## config.mk

```make
export PLATFORM = ihp-sg13g2
export DESIGN_NAME = sm_0535_uart_receiver
export DESIGN_NICKNAME = d
export VERILOG_FILES = /design/src/rtl/sm_0535_uart_pkg.sv /design/src/rtl/sm_0535_sync_bit.sv /design/src/rtl/sm_0535_uart_receiver.sv
export SDC_FILE = /design/constraint.sdc
export NUM_CORES = 1
export LEC_CHECK = 0
export ABC_CLOCK_PERIOD_IN_PS = 1400
export BUFFER_PORTS_ARGS = -buffer_cell sg13g2_buf_2
export CELL_PAD_IN_SITES_DETAIL_PLACEMENT = 2
export CELL_PAD_IN_SITES_GLOBAL_PLACEMENT = 2
export CORE_AREA = 20 20 87 155
export DETAILED_ROUTE_END_ITERATION = 6
export DIE_AREA = 0 0 107 175
export GPL_TIMING_DRIVEN = 0
export PLACE_DENSITY = 0.88
export SLEW_MARGIN = 30
export SYNTH_ARGS = -nofsm -noshare
export SYNTH_HDL_FRONTEND = slang
export SYNTH_HIERARCHICAL = 1
export SYNTH_SLANG_ARGS = --single-unit
```

## constraint.sdc

```tcl
create_clock -name clk -period 1.4 [get_ports clk]
set_clock_uncertainty 0.05 [all_clocks]
set_input_delay 0.28 -clock clk [delete_from_list [all_inputs] [get_ports clk]]
set_output_delay 0.28 -clock clk [all_outputs]
set_load 0.02 [all_outputs]
```

## src/rtl/sm_0535_uart_pkg.sv

```systemverilog
// rtl/sm_0535_uart_pkg.sv - shared UART constants, state encoding and ASCII codes
package sm_0535_uart_pkg;

  localparam int CLKS_PER_BIT_DEF = 434;
  localparam int BYTE_W           = 8;

  typedef enum logic [1:0] {
    ST_IDLE  = 2'd0,
    ST_START = 2'd1,
    ST_DATA  = 2'd2,
    ST_STOP  = 2'd3
  } rx_state_e;

  // Command characters exchanged between the uart controller and the base station
  localparam logic [BYTE_W-1:0] ASCII_G    = 8'h47;
  localparam logic [BYTE_W-1:0] ASCII_R    = 8'h52;
  localparam logic [BYTE_W-1:0] ASCII_DASH = 8'h2D;
  localparam logic [BYTE_W-1:0] ASCII_HASH = 8'h23;
  localparam logic [BYTE_W-1:0] ASCII_CR   = 8'h0D;
  localparam logic [BYTE_W-1:0] ASCII_LF   = 8'h0A;

endpackage

```

## src/rtl/sm_0535_sync_bit.sv

```systemverilog
// rtl/sm_0535_sync_bit.sv - N-flop single-bit synchronizer with selectable reset value
module sm_0535_sync_bit #(
  parameter int   N       = 2,
  parameter logic RST_VAL = 1'b1
) (
  input  logic clk,
  input  logic rst,
  input  logic d,
  output logic q
);

  logic [N-1:0] sync_q;
  logic [N-1:0] sync_d;

  always_comb begin
    sync_d = {sync_q[N-2:0], d};
  end

  always_ff @(posedge clk or posedge rst) begin
    if (rst) begin
      sync_q <= {N{RST_VAL}};
    end else begin
      sync_q <= sync_d;
    end
  end

  assign q = sync_q[N-1];

endmodule

```

## src/rtl/sm_0535_uart_receiver.sv

```systemverilog
// rtl/sm_0535_uart_receiver.sv - 8N1 UART receiver with mid-bit sampling and valid/ack holding register
module sm_0535_uart_receiver
  import sm_0535_uart_pkg::*;
#(
  parameter int CLKS_PER_BIT = CLKS_PER_BIT_DEF,
  parameter int SYNC_STAGES  = 2
) (
  input  logic              clk,
  input  logic              rst,
  input  logic              rx_serial,
  output logic [BYTE_W-1:0] rx_byte,
  output logic              rx_data_valid,
  input  logic              rx_ack,
  output logic              rx_frame_err,
  output logic              rx_overrun,
  output logic              rx_busy
);

  localparam int CNT_W = $clog2(CLKS_PER_BIT);
  localparam logic [CNT_W-1:0] CNT_LAST = CNT_W'(CLKS_PER_BIT - 1);
  localparam logic [CNT_W-1:0] CNT_MID  = CNT_W'((CLKS_PER_BIT - 1) / 2);

  logic rxs;

  sm_0535_sync_bit #(
    .N       (SYNC_STAGES),
    .RST_VAL (1'b1)
  ) u_sync (
    .clk (clk),
    .rst (rst),
    .d   (rx_serial),
    .q   (rxs)
  );

  rx_state_e         state_q, state_d;
  logic [CNT_W-1:0]  clk_cnt_q, clk_cnt_d;
  logic [2:0]        bit_idx_q, bit_idx_d;
  logic [BYTE_W-1:0] shift_reg_q, shift_reg_d;
  logic [BYTE_W-1:0] rx_byte_q, rx_byte_d;
  logic              valid_q, valid_d;
  logic              frame_err_q, frame_err_d;
  logic              overrun_q, overrun_d;
  logic              busy_q, busy_d;
  logic              armed_q, armed_d;

  always_comb begin
    state_d     = state_q;
    clk_cnt_d   = clk_cnt_q;
    bit_idx_d   = bit_idx_q;
    shift_reg_d = shift_reg_q;
    rx_byte_d   = rx_byte_q;
    valid_d     = valid_q;
    frame_err_d = 1'b0;
    overrun_d   = overrun_q;
    busy_d      = busy_q;
    armed_d     = armed_q;

    if (rx_ack && valid_q) begin
      valid_d   = 1'b0;
      overrun_d = 1'b0;
    end

    unique case (state_q)
      ST_IDLE: begin
        // A start needs a falling edge: a held-low (break) line must rise first
        if (rxs) begin
          armed_d = 1'b1;
        end else if (armed_q) begin
          armed_d   = 1'b0;
          state_d   = ST_START;
          clk_cnt_d = '0;
          busy_d    = 1'b1;
        end
      end

      ST_START: begin
        if (clk_cnt_q == CNT_MID) begin
          clk_cnt_d = '0;
          if (!rxs) begin
            state_d   = ST_DATA;
            bit_idx_d = 3'd0;
          end else begin
            state_d = ST_IDLE;
            busy_d  = 1'b0;
          end
        end else begin
          clk_cnt_d = clk_cnt_q + CNT_W'(1);
        end
      end

      ST_DATA: begin
        if (clk_cnt_q == CNT_LAST) begin
          clk_cnt_d              = '0;
          shift_reg_d[bit_idx_q] = rxs;
          if (bit_idx_q == 3'd7) begin
            state_d = ST_STOP;
          end else begin
            bit_idx_d = bit_idx_q + 3'd1;
          end
        end else begin
          clk_cnt_d = clk_cnt_q + CNT_W'(1);
        end
      end

      ST_STOP: begin
        if (clk_cnt_q == CNT_LAST) begin
          clk_cnt_d = '0;
          state_d   = ST_IDLE;
          busy_d    = 1'b0;
          if (rxs) begin
            // An ack in this cycle frees the holding register for the new byte
            if (!valid_q || rx_ack) begin
              rx_byte_d = shift_reg_q;
              valid_d   = 1'b1;
            end else begin
              overrun_d = 1'b1;
            end
          end else begin
            frame_err_d = 1'b1;
          end
        end else begin
          clk_cnt_d = clk_cnt_q + CNT_W'(1);
        end
      end

      default: begin
        state_d = ST_IDLE;
        busy_d  = 1'b0;
      end
    endcase
  end

  always_ff @(posedge clk or posedge rst) begin
    if (rst) begin
      state_q     <= ST_IDLE;
      clk_cnt_q   <= '0;
      bit_idx_q   <= '0;
      shift_reg_q <= '0;
      rx_byte_q   <= '0;
      valid_q     <= 1'b0;
      frame_err_q <= 1'b0;
      overrun_q   <= 1'b0;
      busy_q      <= 1'b0;
      armed_q     <= 1'b0;
    end else begin
      state_q     <= state_d;
      clk_cnt_q   <= clk_cnt_d;
      bit_idx_q   <= bit_idx_d;
      shift_reg_q <= shift_reg_d;
      rx_byte_q   <= rx_byte_d;
      valid_q     <= valid_d;
      frame_err_q <= frame_err_d;
      overrun_q   <= overrun_d;
      busy_q      <= busy_d;
      armed_q     <= armed_d;
    end
  end

  assign rx_byte       = rx_byte_q;
  assign rx_data_valid = valid_q;
  assign rx_frame_err  = frame_err_q;
  assign rx_overrun    = overrun_q;
  assign rx_busy       = busy_q;

endmodule
```

; ---- Word-level counts from Yosys, hierarchy flattened
; Cells that the tools add are included.
[word_totals]
word_cells = 85
reg_bits = 37
out_inout_bits = 12
[classes]
n_reduce_logical = 14
n_lt_le_gt_ge = 2
mux = 41
eq_ne = 15
add_sub_neg = 2
[ops]
columns = cell, n
row1 = $mux 9, 4
row2 = $pmux 9 s3, 1
row3 = $mux 1, 20
row4 = $ne 2x2->1 const B, 8
row5 = $mux 2, 7
row6 = $mux 3, 4
row7 = $reduce_and 6->1, 2
row8 = $add 9x1->9 const B, 1
row9 = $eq 9x8->1 const B, 1
row10 = $eq 9x9->1 const B, 1
row11 = $bwmux 8, 1
row12 = $pmux 2 s4, 1
row13 = $pmux 3 s2, 1
row14 = $reduce_and 5->1, 1
row15 = $eq 2x2->1 const B, 2
row16 = $lt 3x4->1 const B, 1
row17 = $reduce_and 2->1, 2
row18 = $reduce_and 4->1, 1
row19 = $add 3x1->3 const B, 1
row20 = $demux 1 s3, 1
row21 = $eq 3x3->1 const B, 1
row22 = $ge 3x1->1 const B, 1
row23 = $pmux 1 s3, 1
row24 = $reduce_bool 3->1, 1
row25 = 8 further kinds, 9

; ---- Depth between registers and ports, before layout
; Gate-level depths: netlist of run 1.
[depth]
depth_word = 6
mapped_depth = 6
depth_no_buf = 5

; ---- Cells and area by module
; Netlist of run 1, hierarchy kept.
[by_module_without_submodules]
columns = module, area_per_inst_um2, cells_each, instances
row1 = sm_0535_uart_receiver, 3374.7, 184, 1
row2 = sm_0535_sync_bit, 119.8, 5, 1

; ---- Worst setup path after synthesis of run 1
; Ideal clock, no wire load.
[synth_path]
kind = flip-flop to flip-flop
from = reg clk_cnt_q[2]
to = reg rx_byte_q[0], in the netlist rx_byte[0]
setup_time_ns = 0.122
t_arrival_ns = 1.058
stages_incl_launch_ff = 6
t_required_ns = 1.228
synth_period_minus_slack_ns = 1.230
path_slack_ns = 0.170
path_buffers = 1
path_cell_list = dfrbpq_1 -> nand2b_2 -> or4_1 -> buf_4 -> nor3_2 -> mux2_1
[synth_between]
elab_chain_cells = 2
[synth_lines]
columns = element, line_no
row1 = start: declaration, sm_0535_uart_receiver.sv:36  ; logic [CNT_W-1:0] clk_cnt_q, clk_cnt_d;
row2 = start signal: assignment, sm_0535_uart_receiver.sv:147  ; clk_cnt_q <= clk_cnt_d;
row3 = $eq 9x9->1, sm_0535_uart_receiver.sv:106  ; if (clk_cnt_q == CNT_LAST) begin
row4 = $reduce_and 4->1 (no source line), -
row5 = end signal: assignment, sm_0535_uart_receiver.sv:150  ; rx_byte_q <= rx_byte_d;
row6 = end: declaration, sm_0535_uart_receiver.sv:39  ; logic [BYTE_W-1:0] rx_byte_q, rx_byte_d;
; No other way between the ends.
; A chain may end at the register's enable or synchronous reset.

; ---- Final worst setup path of run 1
[layout_path]
from = reg state_q[0]
to = reg rx_byte_q[0], in the netlist rx_byte[0]
[layout_between]
elab_chain_cells = 2
[layout_lines]
columns = element, line_no
row1 = start: declaration, sm_0535_uart_receiver.sv:35  ; rx_state_e state_q, state_d;
row2 = start signal: assignment, sm_0535_uart_receiver.sv:146  ; state_q <= state_d;
row3 = $eq 2x2->1, sm_0535_uart_receiver.sv:63  ; unique case (state_q)
row4 = $reduce_and 4->1 (no source line), -
; No other way between the ends.

==> run metrics, run 1 <==
DR iter-0 viols 90; synth warn 4; via count 1545; global-route wire length before repair 11.63 mm; Clock Latency Late Sink ~0.24 ns; Setup-failing EPs final 0; Synth Register Bits 37; final hold vios 0; share of layout cells above drive strength 1 between 10% and 20%; Final Util 44.40%; TritonCTS buffer count 9; main flop type after synthesis dfrbpq_1; Netlist cell types 34; Metal4 WL 193 microns; Register Area 0.001813 sq mm; Slew Limit Headroom 86.42%; # rows 35; worst path arrival time 1.37 ns; Slew @ Worst Pin 0.3405 ns; Tap Count 0; port bufs 15; Setup Crit Path Kind reg -> reg; max-fanout violation count 0; initial core utilization around two fifths; top post-synthesis cells by area dfrbpq_1, mux2_1, nand4_1; PwrDens 648.2 mW/mm^2; share of the synthesized area in the top cell type 51.87%; sequential share of the synthesized area 51.87%; Max IR drop VDD around 8900 uV; Fill cells between 500 and 600; # clock sinks 37; Post-DP Area roughly 0.0037 sq mm; net count after synthesis 193; Ant. Diodes 0; Worst Path Required around 1.5 ns; Reg clk slew, reported paths 0.04 ns; final wirelength approximately 7.5 mm; Residual DRC 0; CTS tree done; Layout area overhead 12.15%; Vias/cell 6.747; chip width 107 microns; Antenna Nets Post-Route 0; Critical Path End Type flop; min cycle time layout 1.303 ns; synthesized area 0.003495 sq mm; global route total overflow 0; fin crit share 93.09%; post-detail-place hpwl roughly 5.8 mm; Metal3 WL between 2 and 2.5 mm; fin nets 232; area of the multi-input gates 0.001548 sq mm; Pins Over Slew Limit 0; Metal2 WL 5.028 mm; Avg Cell Area, Syn 18.49 sq um; Max Freq 0.7673 GHz; initial antenna violation count 0; GRT Total Usage 6.087%; CTS root buffer buf_4; GP Congestion 0.4561; status completed; leakage power total 0.3156 uW; vias in the first global route 1577; Pre-Repair DR Iteration Count 4; crit start category flop; die span in y roughly 180 microns; H-tree lvl count 3; CTS max path bufs 2; io pins 16; Synth area leader dfrbpq_1; Tot Pwr 2540 uW; post-route cell area between 0.003 and 0.004 sq mm; CTS hold repair buffers 0; largest net degree at the start of global routing 9; drt wl/cell approximately 33 microns; Gate Count Post-Synth 189; number of max-cap violations 0; RSZ-0062 raised after global routing no; Hold Crit Class in -> reg; Die Area 0.01873 sq mm; area of the core 0.008827 sq mm; worst-path fanout max 8
-- synthesized netlist by cell type (all sizes together) (6+ instances only) --
library cell,number
nand2b,6
nor2,12
mux2,17
nand3,7
a21oi,10
nand4,9
o21ai,9
nor4,9
dfrbpq,37
inv,12
buf,7
nand2,10
-- sequential cells by signal (all words and copies together) (netlist names) --
register       cells
bit_idx_q          3
armed_q            1
rx_overrun         1
shift_reg_q        8
rx_busy            1
state_q            2
rx_data_valid      1
rx_byte            8
clk_cnt_q          9
u_sync/sync_q      2
rx_frame_err       1
-- power breakdown --
group          total, uW  internal [uW]  switching (uW)
combinational        369            155             214
sequential          1670           1580            88.9
clock                503            242             260
total               2540           1980             563
-- cell families after synthesis --
logic type      count (synthesis)  synth area share (%)
simple gates                   82                 23.68
flops                          37                 51.87
compound gates                 28                 8.304
buf+inv                        19                 4.154
mux                            18                 9.917
xor+xnor                        5                 2.077
-- critical path: stages, from the launching register on --
cell,delay (ns)
dfrbpq_1,0.19
buf_2,0.10
buf_2,0.13
and2_1,0.16
nand3_1,0.13
nor3_2,0.14
buf_8,0.12
mux2_1,0.16
-- final timing paths --
| check | to | slack (ns) | depth (start not counted) | startpoint |
|---|---|---|---|---|
| hold / removal | u_sync/sync_q[0]$_DFF_PP1_ | 0.10 | 2 | rx_serial |
| hold reg to reg | u_sync/sync_q[1]$_DFF_PP1_ | 0.15 | 0 | u_sync/sync_q[0]$_DFF_PP1_ |
| setup reg to reg | rx_byte[0]$_DFFE_PP0P_ | 0.1 | 7 | state_q[0]$_DFFE_PP0P_ |
| max in group asynchronous | rx_byte[1]$_DFFE_PP0P_ | 0.23 | 5 | rst |
| min in group asynchronous | u_sync/sync_q[0]$_DFF_PP1_ | 0.20 | 2 | rst |
| setup / recovery | rx_byte[0]$_DFFE_PP0P_ | 0.1 | 7 | state_q[0]$_DFFE_PP0P_ |
-- final cells by class --
cell class                 count  area share (%)
clock inverter                 3          0.4167
timing repair buffer          28           6.806
multi-input combinational    133           39.49
sequential                    37           46.25
clock buffer                   9           3.333
inverter                      12           1.806
buffer                         7           1.898
-- through the flow --
step           hold slack [ns]  cells  TNS (ns)  worst slack (ns)
2_1_floorplan           0.1336    189         0            0.1696
3_3_place_gp            0.1373    204    -2.228          -0.06605
3_5_place_dp            0.1396    215    -1.247           -0.1244
4_1_cts                0.09540    228         0           0.02893
5_1_grt                0.07388    229         0          0.009472
6_report                0.1031    229         0           0.09671
-- cell usage in the layout (no fill, tap or decap), types with 4 or more instances in the layout --
cell type   n
nor4_1      6
nand2_1    10
dfrbpq_1   37
buf_4      12
nor2b_1     5
a21oi_1    10
and2_1      4
buf_1      12
mux2_1     17
nor2_1     12
nand4_1     9
or3_1       5
buf_2      18
inv_1      12
nand2b_1    5
o21ai_1     9
a221oi_1    5
nand3_1     7
-- metal layers --
metal,global-route usage [%],share of wire (%),up-vias
Metal1,-,-,797
Metal2,19.22,67,709
Metal3,6.493,31,39
Metal4,0,2.6,0
Metal5,0,0,-
-- timing repair --
action | CTS | global route
endpoints found under the setup margin | 8 | 16
setup buffers | 1 | 1
pin swaps | 1 | 1
resized for setup | 0 | 3
(Power assumes the default switching activity.)
==> run 2, diff against run 1 <==
--- a/config.mk
+++ b/config.mk
@@ -5,7 +5,7 @@
 export SDC_FILE = /design/constraint.sdc
 export NUM_CORES = 1
 export LEC_CHECK = 0
-export ABC_CLOCK_PERIOD_IN_PS = 1400
+export ABC_CLOCK_PERIOD_IN_PS = 1320
 export BUFFER_PORTS_ARGS = -buffer_cell sg13g2_buf_2
 export CELL_PAD_IN_SITES_DETAIL_PLACEMENT = 2
 export CELL_PAD_IN_SITES_GLOBAL_PLACEMENT = 2
==> constraint.sdc (replaced) <==
create_clock -name clk -period 1.32 [get_ports clk]
set_clock_uncertainty 0.05 [all_clocks]
set_input_delay 0.264 -clock clk [delete_from_list [all_inputs] [get_ports clk]]
set_output_delay 0.264 -clock clk [all_outputs]
set_load 0.02 [all_outputs]
==> run metrics, run 2 (synthesized netlist as in run 1, its figures left out) <==
status completed; Setup Crit Path Kind reg -> reg; Hold Crit Start rx_serial; worst path arrival time between 1 and 1.5 ns; hold depth 2; CTS max path bufs 2; largest net degree at the start of global routing 9; Pre-Repair DR Iteration Count 4; Top reg by flops clk_cnt_q; Ant. Diodes 0; Worst Path Required 1.38 ns; WHS Endpoint u_sync/sync_q[0]$_DFF_PP1_; post-detail-place hpwl 5.821 mm; Metal3 WL 2.559 mm; FF-to-FF path depth 6; vias in the first global route 1586; number of flip-flops under the largest register name 9; port bufs 15; drt wl/cell 34.74 microns; H-tree lvl count 3; Metal2 WL 5.460 mm; reg2reg setup slack around 0.0038 ns; Critical Path Max Stage Delay 0.20 ns; die span in y 175 microns; Setup-failing EPs final 0; Reg clk slew, reported paths 0.04 ns; global-route wire length before repair 11.66 mm; Slowest cell on crit path dfrbpq_1; initial antenna violation count 0; Setup TNS 0 ns; Post-DP Area 0.003710 sq mm; area of the core 0.008827 sq mm; # clock sinks 37; max-fanout violation count 0; chip width 107 microns; number of stages on the worst setup path 6; area of the multi-input gates 0.001569 sq mm; CP delay by family, top simple AND/OR/NAND/NOR gates; PwrDens 680.3 mW/mm^2; global route total overflow 0; most frequent cells in the layout dfrbpq_1, buf_2, mux2_1, buf_4, buf_1; initial core utilization 39.59%; Residual DRC 0; DR iter-0 viols 73; Slew Limit Headroom 88.41%; Vias/cell 7.008; CTS hold repair buffers 0; final hold vios 0; GP Congestion approximately 0.46; Max Freq 0.7597 GHz; min cycle time layout 1.316 ns; TritonCTS buffer count 9; fin crit share 99.71%; Reg-to-Reg Start state_q[1]$_DFFE_PP0P_; crit start category flop; post-route cell area 0.004021 sq mm; Tap Count 0; Fill cells around 570; Die Area 0.01873 sq mm; worst-path fanout max 8; # rows 35; CTS root buffer buf_4; Critical Path End Type flop; number of max-cap violations 0; most common cell after layout, fill and taps aside dfrbpq_1; via count 1654; CTS tree done; final wirelength 8.199 mm; Clock Latency Late Sink 0.24 ns; reg-to-reg critical path endpoint shift_reg_q[6]$_DFFE_PP0P_; RSZ-0062 raised after global routing yes; CP Buf/Inv Count 2; leakage power total 0.3134 uW; Metal4 WL approximately 180 microns; Layout area overhead 15.06%; Hold Crit Class in -> reg; Antenna Nets Post-Route 0; GRT Total Usage under 10%; share of layout cells above drive strength 1 22.46%; Max IR drop VDD 12220 uV; io pins 16; Pins Over Slew Limit 0; Register Area 0.001814 sq mm; CP Cell Sequence buf_1 > buf_4 > nand3b_1 > or2_1 > nor4_1 > mux2_1; Slew @ Worst Pin 0.2906 ns; fin nets 239
run 2: worst max-delay path by stage:
stage,from,end
2_1_floorplan,clk_cnt_q[2]$_DFFE_PP0P_,rx_byte[0]$_DFFE_PP0P_
6_report,state_q[1]$_DFFE_PP0P_,shift_reg_q[6]$_DFFE_PP0P_
3_5_place_dp,state_q[0]$_DFFE_PP0P_,rx_byte[0]$_DFFE_PP0P_
4_1_cts,clk_cnt_q[3]$_DFFE_PP0P_,shift_reg_q[5]$_DFFE_PP0P_
5_1_grt,state_q[1]$_DFFE_PP0P_,shift_reg_q[6]$_DFFE_PP0P_
3_3_place_gp,rst,bit_idx_q[2]$_DFFE_PP0P_
run 2: worst reg2reg max path, stage by stage (launching register included):
cell and delay (ns):
dfrbpq_1 0.20, buf_1 0.14, buf_4 0.16, nand3b_1 0.13, or2_1 0.16, nor4_1 0.17, mux2_1 0.20
run 2: power by group:
group | switching (uW) | internal (uW)
Sequential | 96.9 | 1680
Combinational | 240 | 184
Clock | 278 | 257
Total | 615 | 2120
run 2: cell type report:
| class | instances | area share (%) |
|---|---|---|
| Timing Repair Buffer | 35 | 8.484 |
| Multi-Input combinational cell | 133 | 39.03 |
| Buffer | 7 | 1.850 |
| Clock inverter | 3 | 0.4061 |
| Inverter | 12 | 1.850 |
| Clock buffer | 9 | 3.249 |
| Sequential cell | 37 | 45.13 |
run 2: metrics by stage:
stage / power, uW / cells / setup slack (ns) / util, % / hold WS (ns)
4_1_cts: 2704 / 228 / 0.005495 / 44.01 / 0.07940
3_5_place_dp: 2170 / 215 / -0.2044 / 42.03 / 0.1396
6_report: 2735 / 236 / 0.003764 / 45.55 / 0.08765
2_1_floorplan: 2041 / 189 / 0.08958 / - / 0.1336
3_3_place_gp: 2145 / 204 / -0.1301 / 41.13 / 0.1373
5_1_grt: 2842 / 236 / -0.07670 / 45.55 / 0.06481
run 2: per-layer routing:
metal / GRT usage [%] / vias up / share of wire (%)
Metal1: - / 810 / -
Metal2: 19.22 / 814 / 67
Metal3: 6.533 / 30 / 31
Metal4: 0 / 0 / 2.2
Metal5: 0 / - / 0
run 2: timing repair:
item	CTS	global route
endpoints found under the setup margin	12	28
gates cloned	0	0
setup buffers	1	8
gates resized for setup	2	12
pin swaps	2	4
==> run 3, diff against run 2 <==
--- a/config.mk
+++ b/config.mk
@@ -5,14 +5,13 @@
 export SDC_FILE = /design/constraint.sdc
 export NUM_CORES = 1
 export LEC_CHECK = 0
-export ABC_CLOCK_PERIOD_IN_PS = 1320
+export ABC_CLOCK_PERIOD_IN_PS = 1500
 export BUFFER_PORTS_ARGS = -buffer_cell sg13g2_buf_2
 export CELL_PAD_IN_SITES_DETAIL_PLACEMENT = 2
 export CELL_PAD_IN_SITES_GLOBAL_PLACEMENT = 2
 export CORE_AREA = 20 20 87 155
 export DETAILED_ROUTE_END_ITERATION = 6
 export DIE_AREA = 0 0 107 175
-export GPL_TIMING_DRIVEN = 0
 export PLACE_DENSITY = 0.88
 export SLEW_MARGIN = 30
 export SYNTH_ARGS = -nofsm -noshare
==> constraint.sdc (replaced) <==
create_clock -name clk -period 1.5 [get_ports clk]
set_clock_uncertainty 0.05 [all_clocks]
set_input_delay 0.3 -clock clk [delete_from_list [all_inputs] [get_ports clk]]
set_output_delay 0.3 -clock clk [all_outputs]
set_load 0.02 [all_outputs]
==> run metrics, run 3 (synthesized netlist as in run 1, its figures left out) <==
crit start category flop; Layout area overhead 10.18%; area of the multi-input gates 0.001537 sq mm; CTS hold repair buffers 0; CTS tree done; final hold vios 0; Critical Path End Type flop; Die Area ~0.019 sq mm; Ant. Diodes 0; PwrDens 612.9 mW/mm^2; H-tree lvl count 3; final wirelength 7.285 mm; CTS max path bufs 2; Residual DRC 0; chip width 107 microns; Pre-Repair DR Iteration Count 4; Setup Crit Path Kind reg -> reg; Fill cells 586; number of max-cap violations 0; global-route wire length before repair 11.43 mm; # rows 35; area of the core 0.008827 sq mm; post-CTS sizing 0; RSZ-0062 raised after global routing no; vias in the first global route 1603; Final Util between 40% and 50%; initial antenna violation count 0; initial core utilization 39.59%; # clock sinks 37; CTS root buffer buf_4; TritonCTS buffer count 9; leakage power total 0.3198 uW; number of flip-flops under the largest register name 9; max-fanout violation count 0; die span in y 175 microns; GP Congestion 0.4560; post-placement cell count 214; Top Metal Used Metal5; Slew @ Worst Pin 0.4132 ns; fin crit share 90.21%; Metal4 WL 314 microns; post-route cell area ~0.0039 sq mm; port bufs 15; Setup TNS 0 ns; Antenna Nets Post-Route 0; Slew Limit Headroom 83.52%; Max IR drop VDD 2613 uV; DR iter-0 viols 111; Post-Layout Cell Count 226; largest net degree at the start of global routing 9; Hold Crit Class in -> reg; GRT Total Usage under 10%; worst-path fanout max 8; global route total overflow 0; post-CTS setup buffers 0; Reg clk slew, reported paths 0.04 ns; most common cell after layout, fill and taps aside dfrbpq_1; Tap Count 0; Top reg by flops clk_cnt_q; Vias/cell around 7.0; io pins 16; worst path arrival time between 1 and 1.5 ns; Pins Over Slew Limit 0; Post-DP Area between 0.003 and 0.004 sq mm; most frequent cells in the layout dfrbpq_1, buf_2, mux2_1; Metal2 WL 4.893 mm; CP Cell Sequence inv_1 > or4_1 > nor3_2 > buf_2 > mux2_1; Register Area 0.001813 sq mm; drt wl/cell between 30 and 40 microns; Clock Latency Late Sink 0.23 ns; Setup-failing EPs final 0; post-detail-place hpwl between 5 and 6 mm; Slowest cell on crit path or4_1; status completed; share of layout cells above drive strength 1 16.37%; Max Freq 0.7390 GHz; Worst Path Required 1.56 ns; Metal3 WL 2.073 mm; Critical Path Max Stage Delay 0.32 ns; fin nets approximately 230; via count 1593; min cycle time layout 1.353 ns
[run 3: changes by cell type in the layout (fill, tap and decap cells not counted), moves of 2 or more]
cell,change
inv_1,+2
buf_4,-6
buf_1,-3
inv_2,-2
[run 3: where the power goes]
part | internal [uW] | total (uW) | switching (uW)
clock network | 226 | 457 | 231
registers | 1480 | 1580 | 105
logic | 142 | 323 | 181
[run 3: stage by stage]
| step | power (uW) | worst slack (ns) | hold WS [ns] |
|---|---|---|---|
| 3_5_place_dp | 1915 | 0.1784 | 0.1399 |
| 6_report | 2360 | 0.1468 | 0.1260 |
| 4_1_cts | 2372 | 0.1453 | 0.1159 |
| 2_1_floorplan | 1796 | 0.2696 | 0.1336 |
| 5_1_grt | 2469 | 0.06084 | 0.1010 |
| 3_3_place_gp | 1900 | 0.2086 | 0.1372 |
[run 3: final timing paths]
kind | end | cells past startpoint | startpoint | slack (ns)
setup reg to reg | rx_byte[3]$_DFFE_PP0P_ | 5 | clk_cnt_q[0]$_DFFE_PP0P_ | 0.15
setup / recovery | rx_byte[3]$_DFFE_PP0P_ | 5 | clk_cnt_q[0]$_DFFE_PP0P_ | 0.15
min in group asynchronous | u_sync/sync_q[1]$_DFF_PP1_ | 2 | rst | 0.23
max in group asynchronous | bit_idx_q[1]$_DFFE_PP0P_ | 3 | rst | 0.71
hold / removal | u_sync/sync_q[0]$_DFF_PP1_ | 2 | rx_serial | 0.13
hold reg to reg | u_sync/sync_q[1]$_DFF_PP1_ | 0 | u_sync/sync_q[0]$_DFF_PP1_ | 0.15
[run 3: area by class of cell]
| cell class | instances | share of cell area (%) |
|---|---|---|
| inverters | 12 | 1.838 |
| flip-flops and latches | 37 | 47.08 |
| clock buffers | 9 | 3.393 |
| clock inverters | 3 | 0.4241 |
| repair buffers | 32 | 7.352 |
| multi-input cells | 133 | 39.92 |
[run 3: critical path: cells and delay by family (launching register included)]
family        cells  cell delay (ns)
buf+inv           2             0.30
flops             1             0.24
mux               1             0.19
simple gates      2             0.44
[run 3: layer usage]
layer / vias to the layer above / GRT usage [%]
Metal1: 789 / -
Metal2: 758 / 18.58
Metal3: 44 / 6.152
Metal4: 2 / 0.3797
Metal5: - / 0
